<file path="src/rtl/accu_mc.sv">
// accu_mc: CHANNELS independent ACC_W-bit accumulators driven by ADD/SUB/LOAD/CLEAR ops, each op wrapping or saturating.
// Latency: 1 cycle; an op accepted at edge N presents its result from edge N until the output handshake completes.
// Backpressure: one-deep output register; in_ready = !out_valid || out_ready, so a stalled output stalls the input.
module accu_mc #(
    parameter int  IN_W     = 8,
    parameter int  ACC_W    = 16,
    parameter int  CHANNELS = 4,
    localparam int CH_W     = $clog2(CHANNELS)
) (
    input  logic                clk,
    input  logic                reset,
    input  logic                in_valid,
    output logic                in_ready,
    input  logic [CH_W-1:0]     in_ch,
    input  logic [1:0]          in_op,
    input  logic                in_sat,
    input  logic [IN_W-1:0]     in_data,
    output logic                out_valid,
    input  logic                out_ready,
    output logic [CH_W-1:0]     out_ch,
    output logic [ACC_W-1:0]    out_data,
    output logic                out_ovf,
    output logic [CHANNELS-1:0] ovf_sticky
);

    typedef enum logic [1:0] {
        OP_ADD   = 2'b00,
        OP_SUB   = 2'b01,
        OP_LOAD  = 2'b10,
        OP_CLEAR = 2'b11
    } op_e;

    logic [ACC_W-1:0]    acc [CHANNELS];
    logic                accept;
    logic                ch_ok;
    op_e                 op;
    logic [ACC_W-1:0]    a;
    logic [ACC_W-1:0]    d_ext;
    logic [ACC_W:0]      sum;
    logic [ACC_W:0]      diff;
    logic [ACC_W-1:0]    result;
    logic                ovf;
    logic [CHANNELS-1:0] sticky_nxt;

    // The output register can take a new result when empty or draining this cycle.
    assign in_ready = !out_valid || out_ready;
    assign accept   = in_valid && in_ready;
    assign op       = op_e'(in_op);
    assign d_ext    = ACC_W'(in_data);

    // Channel numbers beyond CHANNELS exist only for non-power-of-two counts; they touch no state.
    assign ch_ok = ({1'b0, in_ch} < (CH_W + 1)'(CHANNELS));

    // Read the addressed accumulator; an unmapped channel reads as zero.
    always_comb begin
        a = '0;
        if (ch_ok) begin
            a = acc[in_ch];
        end
    end

    // Compute the op result and its overflow/underflow flag.
    always_comb begin
        sum    = {1'b0, a} + {1'b0, d_ext};
        diff   = {1'b0, a} - {1'b0, d_ext};
        result = '0;
        ovf    = 1'b0;
        case (op)
            OP_ADD: begin
                ovf    = sum[ACC_W];
                result = (ovf && in_sat) ? '1 : sum[ACC_W-1:0];
            end
            OP_SUB: begin
                // The extra top bit of the difference is the borrow.
                ovf    = diff[ACC_W];
                result = (ovf && in_sat) ? '0 : diff[ACC_W-1:0];
            end
            OP_LOAD: begin
                result = d_ext;
            end
            default: begin
                result = '0;
            end
        endcase
        if (!ch_ok) begin
            result = '0;
            ovf    = 1'b0;
        end
    end

    // Next sticky flags: CLEAR wipes the channel's flag, any overflow sets it.
    always_comb begin
        sticky_nxt = ovf_sticky;
        if (accept && ch_ok) begin
            if (op == OP_CLEAR) begin
                sticky_nxt[in_ch] = 1'b0;
            end
            if (ovf) begin
                sticky_nxt[in_ch] = 1'b1;
            end
        end
    end

    // Accumulators are written at accept so back-to-back ops on one channel chain without stalls.
    always_ff @(posedge clk or posedge reset) begin
        if (reset) begin
            for (int i = 0; i < CHANNELS; i++) begin
                acc[i] <= '0;
            end
        end else if (accept && ch_ok) begin
            acc[in_ch] <= result;
        end
    end

    // Sticky overflow register.
    always_ff @(posedge clk or posedge reset) begin
        if (reset) begin
            ovf_sticky <= '0;
        end else begin
            ovf_sticky <= sticky_nxt;
        end
    end

    // Output stage: reload on accept, drop valid after a handshake with no new accept, else hold.
    always_ff @(posedge clk or posedge reset) begin
        if (reset) begin
            out_valid <= 1'b0;
            out_ch    <= '0;
            out_data  <= '0;
            out_ovf   <= 1'b0;
        end else if (accept) begin
            out_valid <= 1'b1;
            out_ch    <= in_ch;
            out_data  <= result;
            out_ovf   <= ovf;
        end else if (out_ready) begin
            out_valid <= 1'b0;
        end
    end

endmodule
</file>
<file path="config.mk">
export PLATFORM = asap7
export DESIGN_NAME = accu_mc
export DESIGN_NICKNAME = d
export VERILOG_FILES = /design/src/rtl/accu_mc.sv
export SDC_FILE = /design/constraint.sdc
export NUM_CORES = 1
export LEC_CHECK = 0
export BUFFER_PORTS_ARGS = -buffer_cell BUFx2_ASAP7_75t_R
export CORE_MARGIN = 1
export CORE_UTILIZATION = 45
export CORNER = BC
export CTS_CLUSTER_DIAMETER = 30
export DETAILED_ROUTE_END_ITERATION = 10
export PLACE_DENSITY = 0.74
export SYNTH_ARGS = -nofsm -noshare
export SYNTH_HDL_FRONTEND = slang
export SYNTH_SLANG_ARGS = --single-unit
</file>
<file path="constraint.sdc">
# times in ps, capacitances in fF
create_clock -name clk -period 615 [get_ports clk]
set_input_delay 153.75 -clock clk [delete_from_list [all_inputs] [get_ports clk]]
set_output_delay 153.75 -clock clk [all_outputs]
set_load 0.5 [all_outputs]
</file>
Word level (Yosys, flattened, before mapping) --
Index checks and enable logic that the tools add are counted.
Word-level totals: bits in registers 88, input bits 17, output and inout port bits 25, logic and storage cells 48
Cells by class: add/sub/neg operators 2, order comparisons 4, equality and inequality tests 3, muxes and demuxes 17, bitwise operators 4, reduce and logical (&&, ||, !) cells 9
Operators with widths (count):
- 2-to-1 mux 16 bit | 5
- bitwise mux 64 bit | 1
- one-hot mux 16 bit (3 select lines) | 1
- binary-select mux 16 bit (select 2 bit) | 1
- demux 16 bit (select 2 bit) | 1
- adder 16 x 8 -> 17 bit | 1
- subtractor 16 x 8 -> 17 bit | 1
- 2-to-1 mux 4 bit | 3
- logical AND 1 bit | 5
- AND 4 bit | 1
- equality test 2 bit, second input constant | 2
- NOT 4 bit | 1
- OR 4 bit | 1
- >= comparator 3 bit, second input constant | 1
- less-than comparator 2 x 3 -> 1 bit, second input constant | 1
- less-than comparator 3 x 1 -> 1 bit, second input constant | 1
- 2-to-1 mux 1 bit | 3
- NOT 2 -> 3 bit | 1
- demux 1 bit (select 2 bit) | 1
- equality test 2 x 1 -> 1 bit, second input constant | 1
- >= comparator 2 x 1 -> 1 bit, second input constant | 1
- zero test 2 bit | 1
- one-hot mux 1 bit (2 select lines) | 1
- nonzero test 2 bit | 1
- 2 further kinds | 2

Longest topological paths before layout --
Gate-level depths: netlist (run 1).
word-level depth 10, depth in mapped cells 17, gate-level depth less buffers 14

Worst setup path after synthesis (run 1) --
No wires, ideal clock.
kind in2reg, start in in_ch[0], end reg acc[14] (netlist bit), library setup time 14.7 ps, arrival 454.7 ps, data required time 600.3 ps, path slack 145.6 ps, stages on the path 16, path buffers 3, cell sequence BUFx12f > INVx2 > BUFx3 > AOI21x1 > AO32x1 > BUFx2 > FAx1 > INVx1 > OR3x1 > AO221x1 > AND4x1 > OA211x2 > AND2x2 > OAI22x1 > OA31x2 > OA21x2
Between the ends: word-level cells in the longest chain between the ends 9, elaborated cells on any way between the ends 17, those cells by class 2 x add/sub; 2 x order compare; 9 x mux; 1 x bitwise; 3 x reduce/logical
RTL lines:
- start, declared | line 14 | input logic [CH_W-1:0] in_ch,
- NOT 2 -> 3 bit (implied by the code) (*) | line 58, 111
- binary-select mux 16 bit (select 2 bit) | line 58 | a = acc[in_ch];
- 2-to-1 mux 16 bit (implied by the code) (2 in a row) | line 58
- subtractor 16 x 8 -> 17 bit or adder 16 x 8 -> 17 bit (tied branches) | line 65, 64
- logical AND 1 bit (on tied branches) | line 76, 71
- 2-to-1 mux 16 bit (on tied branches) | line 76, 71
- one-hot mux 16 bit (3 select lines) | line 68 | case (op)
- bitwise mux 64 bit (*) | line 111 | acc[in_ch] <= result;
- end signal, assigned by index | line 111
- end, declared | line 33 | logic [ACC_W-1:0] acc [CHANNELS];
Mark *: on every way between the ends. The rest lies on a longest branch, timed or not. The select of a mux whose other input is x is not followed. A chain may end at the register's enable or synchronous reset.

Worst setup path after layout (run 1) --
start in in_ch[0], end reg acc[34] (netlist bit)
Same word-level chain as after synthesis.

==> run summary, run 1 <==
CTS tree: built
first-pass GRT wire length: 3.06 mm
worst hold path class: flip-flop to flip-flop
vias: 6,442
H-tree levels: 3
DRT Pass-1 Iters: 4
crit-path leading delay family: compound AO/OA/AOI/OAI gates
Pins Over Slew Limit: 0
Setup Skew: 3.78 ps
CP Buf/Inv Count: 3
grt ovf: 0
Post-synth ARST share: 100%
Routed Antenna Nets: 0
cell taking the most area after synthesis: DFFASRHQNx1
startpoint types: input pin
CP arrival: 524 ps
most frequent cell after synthesis: DFFASRHQNx1
Mapped Cells: 660
Slew headroom: 31.8%
Ys Warns: 1
post-CTS sizing: 0
setup ws final: 136 ps
CP Capture Type: flip-flop
synthesis-stage register bit count: 88
Final #Nets: 780
crit path time final: 479 ps
CTS buffer count: 9
row count: 52
Main synth FF type: DFFASRHQNx1
required time of the critical path: 660 ps
starting DRC count in detailed routing: 177
Max-Cap Viols: 0
Ports: 42
final instance area: 98.5 um2
register area share after synthesis: 37.0%
dpl cell area: 96.3 um2
Die W: 16.2 um
Starting Density: 45.6%
clock root buffer: BUFx4
Post-Place Worst Slack: 89.8 ps
post-synthesis cell type count: 45
Final Setup Violations: 0
commonest cells in the netlist: 88 x DFFASRHQNx1, 70 x NAND2x1, 68 x INVx1
worst-path cell chain: BUFx2 -> INVx2 -> AOI21x1 -> AO32x1 -> FAx1 -> INVx1 -> OR3x1 -> AO221x1 -> AND4x1 -> OR2x2 -> AND2x2 -> OR3x1 -> AO32x1 -> OA21x2
drt drc: 0
Setup Buffers After CTS: 0
Synth Cell Area: 90.2 um2
Clock Path Buffers: 2
status: completed
final hold violations: 0
fin crit share: 77.9%
sinks on the clock net: 88
Pleak: 0.0506 uW
die area: 261 um2
GRT Total Usage: 9.14%
layout cell share with drive strength beyond 1: 36.0%
total core area: 198 um2
CP peak stage delay: 41 ps
largest net degree at the start of global routing: 62
routability congestion estimate: 0.578
Synth Area per Inst: 0.137 um2
Synth top area share: 37.0%
DP HPWL: 1.38 mm
Synth area leaders: DFFASRHQNx1 37%, NAND2x1 6.8%, AOI21x1 6.3%
Port-buffer cells: 41
routed wire length per instance: 2.22 um
clk slew on worst S/H paths: 22 ps
# diodes: 0
maximum vdd drop: 0.00197 V
Total Routed Length: 1.93 mm
kind of critical path: input pin to flip-flop
Critical-path top delay cell: INVx2
PD cells: 8200 mW/mm2
RSZ-0062 raised after global routing: false
die height: 16.2 um
placed insts: 854
Hold Slack: 41.3 ps
CP Max Fanout: 18
worst skew pair latency: 50 ps
vias in the first global route: 5,859
vias per cell: 7.40
achievable frequency: 2090 MHz
Post-Route Setup TNS: 0 ps
Slew @ Worst Pin: 218 ps
area grow syn2layout: 9.22%
# hold bufs at CTS: 0
Layout Cells excl Fill: 870
[worst reg2reg max path, stage by stage (launching register included)]
cell and delay (ps):
DFFASRHQNx1 49, NAND2x1 10, OA211x2 23, AOI21x1 9
INVx1 21, FAx1 25, INVx1 14, OA21x2 17
AO221x1 16, AND4x1 34, OR2x2 27, AND3x1 42
OA31x2 36, OA21x2 20
[logic make-up after synthesis]
logic type	after synthesis	synth area share [%]
and+or+nand+nor	210	21.2
AOI/OAI and AO/OA	223	29.2
adders and majority gates	9	1.47
DFF	88	37.0
buffers and inverters	112	7.99
xor gates and xnor gates	17	3.04
other	1	0.0485
[final timing paths]
kind	cells past startpoint	slack [ps]	endpoint	from
min	1	41	ovf_sticky[0]	ovf_sticky[0]
min in group asynchronous	2	145	acc[19]	reset
max in group asynchronous	3	375	acc[29]	reset
min reg2reg	1	41	ovf_sticky[0]	ovf_sticky[0]
max	14	136	acc[34]	in_ch[0]
max reg2reg	13	259	acc[14]	acc[33]
[registers in the layout, indices dropped and copies added, names as in the netlist]
register    cells
out_valid       1
out_data       16
out_ovf         1
acc            64
ovf_sticky      4
out_ch          2
[per-stage QoR]
step / util, % / power (uW)
6_report: 49.8 / 808
5_1_grt: 49.8 / 835
4_1_cts: 49.8 / 808
3_5_place_dp: 48.7 / 674
3_3_place_gp: 48.7 / 672
2_1_floorplan: - / 637
[layer usage]
| layer | wire (um) | global-route usage [%] | up-vias |
|---|---|---|---|
| M7 | 0 | 0 | - |
| M6 | 0 | 0 | 0 |
| M5 | 27 | 1.75 | 0 |
| M4 | 231 | 2.02 | 26 |
| M3 | 903 | 17.8 | 434 |
| M2 | 771 | 23.1 | 3629 |
| M1 | - | - | 2353 |
[final cells by class]
type / count / area, um2
Fill cell: 1013 / 99.4
Multi-Input combinational cell: 459 / 49.6
Sequential cell: 88 / 33.4
Tie cell: 88 / 3.85
Timing Repair Buffer: 46 / 3.48
Inverter: 69 / 3.05
Tap cell: 104 / 3.03
Clock buffer: 10 / 1.15
Clock inverter: 6 / 0.991
[cells in the final DEF, fill, tap and decap left out, types with 9 or more instances in the layout]
cell / instances
AND2x2: 64
INVx1: 67
AOI21x1: 49
TIEHIx1: 88
AO32x1: 9
DFFASRHQNx1: 88
OR3x1: 12
OA211x2: 27
OR2x2: 17
OAI21x1: 15
BUFx4: 9
BUFx2: 41
AO21x1: 32
AND3x1: 14
OA21x2: 53
NAND2x1: 70
NOR2x1: 14
XNOR2x2: 13
[power by group]
part	total [uW]	switching (uW)	leakage [uW]	internal, uW
registers	306	36.9	0.0106	269
logic	364	178	0.0387	186
clock network	138	84.0	0.00136	53.5
Power figures use the tool's default switching activity.
==> inputs of run 2 (changes only) <==
--- a/config.mk
+++ b/config.mk
@@ -11,7 +11,7 @@
 export CORNER = BC
 export CTS_CLUSTER_DIAMETER = 30
 export DETAILED_ROUTE_END_ITERATION = 10
-export PLACE_DENSITY = 0.74
+export PLACE_DENSITY = 0.76
 export SYNTH_ARGS = -nofsm -noshare
 export SYNTH_HDL_FRONTEND = slang
 export SYNTH_SLANG_ARGS = --single-unit
==> constraint.sdc (replaced) <==
# times in ps, capacitances in fF
create_clock -name clk -period 400 [get_ports clk]
set_input_delay 100 -clock clk [delete_from_list [all_inputs] [get_ports clk]]
set_output_delay 100 -clock clk [all_outputs]
set_load 0.5 [all_outputs]
==> run summary, run 2 (synthesis gave the netlist of run 1 again) <==
status: completed
Setup Buffers After CTS: 0 (unchanged)
Total Routed Length: 1.95 mm (+0.88%)
vias per cell: 7.13 (-3.7%)
Pleak: 0.0566 uW (+12%)
max FFs per register: 64 (unchanged)
routed wire length per instance: 2.07 um (-6.8%)
largest net degree at the start of global routing: 49 (-21%)
CTS tree: built
Largest Register: acc
Pins Over Slew Limit: 0 (unchanged)
kind of critical path: input pin to flip-flop
post-CTS sizing: 0 (unchanged)
Final Setup Violations: 0 (unchanged)
fillers: 1,001 (-1.2%)
required time of the critical path: 435 ps (-225 ps)
die area: 261 um2 (unchanged)
CP arrival: 404 ps (-120 ps)
final hold violations: 0 (unchanged)
Reg-to-Reg End: acc[11]
reg2reg start: acc[0]
achievable frequency: 2710 MHz
startpoint types: input pin
Port-buffer cells: 41 (unchanged)
# diodes: 0 (unchanged)
Largest regs: acc (64), out_data (16), ovf_sticky (4)
DP HPWL: 1.48 mm (+7.3%)
dpl cell area: 103 um2 (+7.1%)
vias: 6,715 (+4.2%)
Reg2Reg Setup Slack: 73 ps (-186 ps)
clk slew on worst S/H paths: 21 ps (about the same)
CTS buffer count: 9 (unchanged)
Clock Path Buffers: 2 (unchanged)
first-pass GRT wire length: 3.05 mm (-0.29%)
final instance area: 105 um2 (+6.5%)
worst-path cell chain: BUFx2 -> BUFx6f -> INVx4 -> BUFx3 -> AOI211x1 -> OR3x1 -> AND2x2 -> OA31x2 -> OA31x2 -> AO21x1 -> BUFx6f -> OAI22x1 -> OA31x2 -> OA21x2
sinks on the clock net: 88 (unchanged)
Post-Route Setup TNS: 0 ps (unchanged)
Hold Startpoint: ovf_sticky[0]
total core area: 198 um2 (unchanged)
most frequent cells in the layout: 88 x DFFASRHQNx1, 88 x TIEHIx1, 70 x BUFx3, 69 x NAND2x1, 66 x INVx1
Setup Skew: 3.76 ps (-0.0212 ps)
Min-Delay Path Depth: 1 (unchanged)
R2R cell count: 13 (unchanged)
worst hold path class: flip-flop to flip-flop
RSZ-0062 raised after global routing: false
row count: 52 (unchanged)
drt drc: 0 (unchanged)
Hold Slack: 40.5 ps (-0.797 ps)
FF+latch area: 33.4 um2 (unchanged)
Slew @ Worst Pin: 143 ps (-74.9 ps)
crit path time final: 369 ps
GRT Total Usage: 9.13% (-0.014 points)
Starting Density: 45.6% (unchanged)
Max-Cap Viols: 0 (unchanged)
CP peak stage delay: 30 ps (-11 ps)
Critical-path top delay cell: OR3x1
grt ovf: 0 (unchanged)
Die W: 16.2 um (unchanged)
CP Capture Type: flip-flop
starting DRC count in detailed routing: 138 (-22%)
fin crit share: 92.2%
# hold bufs at CTS: 0 (unchanged)
worst skew pair latency: 49 ps (about the same)
die height: 16.2 um (unchanged)
CP dominant cell by count: OA31x2
area taken by multi-input logic gates: 49.7 um2 (+0.35%)
vias in the first global route: 5,975 (+2.0%)
H-tree levels: 3 (unchanged)
maximum vdd drop: 0.00260 V (+32%)
hold endpoint: ovf_sticky[0]
clock root buffer: BUFx4
Routed Antenna Nets: 0 (unchanged)
Final #Nets: 852 (+9.2%)
Slew headroom: 55.2% (+23 points)
layout cell share with drive strength beyond 1: 41.8% (+5.7 points)
CP Max Fanout: 13 (-5)
DRT Pass-1 Iters: 4 (unchanged)
PD cells: 12,400 mW/mm2 (+51%)
routability congestion estimate: 0.595 (+2.8%)
area grow syn2layout: 16.3%
Ports: 42 (unchanged)
run 2: how the worst max path moves through the flow:
stage	from	endpoint	slack (ps)	depth (start not counted)
floorplan	in_ch[0]	acc[50]	0.4	16
global route	in_ch[0]	acc[50]	24	15
global placement	in_ch[0]	acc[33]	-12	14
CTS	in_ch[0]	acc[34]	36	15
finish	in_ch[0]	acc[62]	31	14
detailed placement	in_ch[0]	out_data[2]	-15	15
run 2: metrics by stage:
step	std cells	total power [uW]	utilization (%)	setup WS [ps]
finish	942	1300	53.0	31.0
global route	942	1340	53.0	24.5
CTS	942	1300	53.0	36.1
detailed placement	926	1100	52.2	-14.5
global placement	926	1100	52.2	-11.7
floorplan	747	982	-	0.411
run 2: report_power, final:
group	internal, uW	switching [uW]	total, uW
combinational	335	290	625
sequential	413	57.2	471
clock	82.9	118	201
total	831	465	1300
run 2: layout make-up:
type / count / share of cell area [%]
Inverter: 69 / 2.95
Tap cell: 104 / 2.89
Tie cell: 88 / 3.67
Multi-Input combinational cell: 459 / 47.4
Timing Repair Buffer: 118 / 9.67
Clock inverter: 4 / 0.320
Clock buffer: 12 / 1.24
Sequential cell: 88 / 31.8
run 2: critical path: cells and delay by family:
family	cells	cell delay, ps
buffers and inverters	5	90
and+or+nand+nor	2	51
AOI/OAI and AO/OA	7	153
run 2: routing by layer:
metal  wire length (um)  track usage (%)  up-vias  part of all wire [%]
M7                    0                0        -                     0
M4                  231             1.78       31                    12
M1                    -                -     2495                     -
M3                  906             17.3      456                    46
M6                    0                0        0                     0
M5                   39             2.40        0                   2.0
M2                  773             23.3     3733                    40
==> inputs of run 3 (changes only) <==
--- a/config.mk
+++ b/config.mk
@@ -9,6 +9,7 @@
 export CORE_MARGIN = 1
 export CORE_UTILIZATION = 45
 export CORNER = BC
+export CTS_BUF_LIST = BUFx8_ASAP7_75t_R
 export CTS_CLUSTER_DIAMETER = 30
 export DETAILED_ROUTE_END_ITERATION = 10
 export PLACE_DENSITY = 0.76
==> run summary, run 3 (synthesis gave the netlist of run 1 again) <==
Final #Nets: 852 (unchanged)
CTS buffer count: 9 (unchanged)
Pleak: 0.0571 uW (+0.77%)
CP Max Fanout: 13 (unchanged)
RSZ-0062 raised after global routing: false
fin crit share: 94.6% (+2.3 points)
Largest regs: acc (64), out_data (16), ovf_sticky (4)
Hold Startpoint: ovf_sticky[0]
crit path time final: 378 ps (+9.30 ps)
reg2reg start: acc[0]
largest net degree at the start of global routing: 49 (unchanged)
Port-buffer cells: 41 (unchanged)
DR WL M3: 923 um (+1.9%)
DP HPWL: 1.48 mm (unchanged)
Comb power frac: 47.0% (-1.2 points)
WL M2: 762 um (-1.4%)
Setup Buffers After CTS: 0 (unchanged)
clk slew on worst S/H paths: 14 ps (-7 ps)
worst hold path class: flip-flop to flip-flop
Pins Over Slew Limit: 0 (unchanged)
Layout Cells excl Fill: 942 (unchanged)
CP Capture Type: flip-flop
placed insts: 926 (unchanged)
fin util: 53.2% (+0.21 points)
GRT Total Usage: 9.15% (+0.027 points)
routability congestion estimate: 0.595 (unchanged)
vias: 6,744 (+0.43%)
post-CTS sizing: 0 (unchanged)
Internal: 860 uW (+3.4%)
grt ovf: 0 (unchanged)
total power: 1330 uW (+2.6%)
layout cell share with drive strength beyond 1: 41.5% (-0.24 points)
Slew @ Worst Pin: 145 ps (+1.52 ps)
CP arrival: 414 ps (+11 ps)
startpoint types: input pin
Clock power frac: 17.5% (+2.0 points)
starting DRC count in detailed routing: 126 (-8.7%)
Starting Density: 45.6% (unchanged)
required time of the critical path: 436 ps (+2 ps)
final hold violations: 0 (unchanged)
Largest Register: acc
Critical path origin: in_ch[0]
H-tree levels: 3 (unchanged)
most frequent cells in the layout: 88 x DFFASRHQNx1, 88 x TIEHIx1, 70 x BUFx3, 69 x NAND2x1, 68 x INVx1
Die W: 16.2 um (unchanged)
die height: 16.2 um (unchanged)
routed wire length per instance: 2.07 um (+0.15%)
# hold bufs at CTS: 0 (unchanged)
Final Setup Violations: 0 (unchanged)
routed wl M4: 231 um (unchanged)
area grow syn2layout: 16.7%
max FFs per register: 64 (unchanged)
clock root buffer: BUFx8
status: completed
vias in the first global route: 5,987 (+0.20%)
drt drc: 0 (unchanged)
worst skew pair latency: 43 ps (-7 ps)
Max-Cap Viols: 0 (unchanged)
Total Routed Length: 1.95 mm (+0.15%)
row count: 52 (unchanged)
vias per cell: 7.16 (+0.43%)
Ports: 42 (unchanged)
die area: 261 um2 (unchanged)
achievable frequency: 2640 MHz (-2.5%)
Post-Route Setup TNS: 0 ps (unchanged)
Routed Antenna Nets: 0 (unchanged)
switching part of the total: 35.3% (-0.55 points)
Flop pwr share: 35.6% (-0.7 points)
first-pass GRT wire length: 3.06 mm (+0.26%)
total core area: 198 um2 (unchanged)
Setup Skew: 3.67 ps (-0.0890 ps)
CTS tree: built
DRT Pass-1 Iters: 4 (unchanged)
switching pwr: 470 uW (+0.99%)
sinks on the clock net: 88 (unchanged)
Slew headroom: 54.7% (-0.47 points)
# diodes: 0 (unchanged)
PD cells: 12,600 mW/mm2 (+2.2%)
maximum vdd drop: 0.00299 V (+15%)
kind of critical path: input pin to flip-flop
Clock Path Buffers: 2 (unchanged)
run 3: per-layer routing:
metal  part of all wire [%]  global-route usage [%]  vias up
M5                      1.8                    2.31        0
M6                        0                       0        0
M4                       12                    1.69       31
M1                        -                       -     2495
M2                       39                    23.3     3765
M7                        0                       0        -
M3                       47                    17.5      453
run 3: area by class of cell:
class / instances / area [um2]
clock buffer: 9 / 1.57
fill: 995 / 92.6
tie: 88 / 3.85
tap: 104 / 3.03
clock inverter: 7 / 0.481
inverter: 69 / 3.09
sequential: 88 / 33.4
multi-input combinational: 459 / 49.7
timing repair buffer: 118 / 10.1
run 3: power groups by stage:
| stage | clock network, uW | registers (uW) | logic [uW] |
|---|---|---|---|
| 2_1_floorplan | 0 | 474 | 508 |
| 3_3_place_gp | 0 | 479 | 618 |
| 3_5_place_dp | 0 | 479 | 621 |
| 4_1_cts | 233 | 473 | 624 |
| 5_1_grt | 243 | 477 | 650 |
| 6_report | 232 | 473 | 625 |
run 3: per-stage QoR:
stage               hold slack [ps]  cell area, um2  worst slack (ps)
floorplan                      38.4            94.3             0.411
global placement               40.1             103             -11.7
global route                   43.3             105              14.9
detailed placement             40.8             103             -14.5
finish                         41.3             105              21.7
CTS                            41.2             105              28.3
run 3: worst paths after layout:
path | endpoint | slack (ps) | cells past startpoint
min in group asynchronous | out_data[13] | 90 | 2
max in group asynchronous | acc[18] | 230 | 3
worst max-delay path | acc[34] | 22 | 15
worst max register to register | acc[11] | 73 | 13
worst min register to register | ovf_sticky[0] | 41 | 1
worst min-delay path | ovf_sticky[0] | 41 | 1
run 3: worst max-delay path: stages:
cell,delay [ps]
BUFx2,21
BUFx6f,23
INVx4,10
AOI21x1,10
AO32x1,31
FAx1,22
INVx1,12
OR3x1,20
AO221x1,22
AND4x1,18
OR2x2,24
AND2x4,19
OR3x1,20
AO32x1,33
OA21x2,22
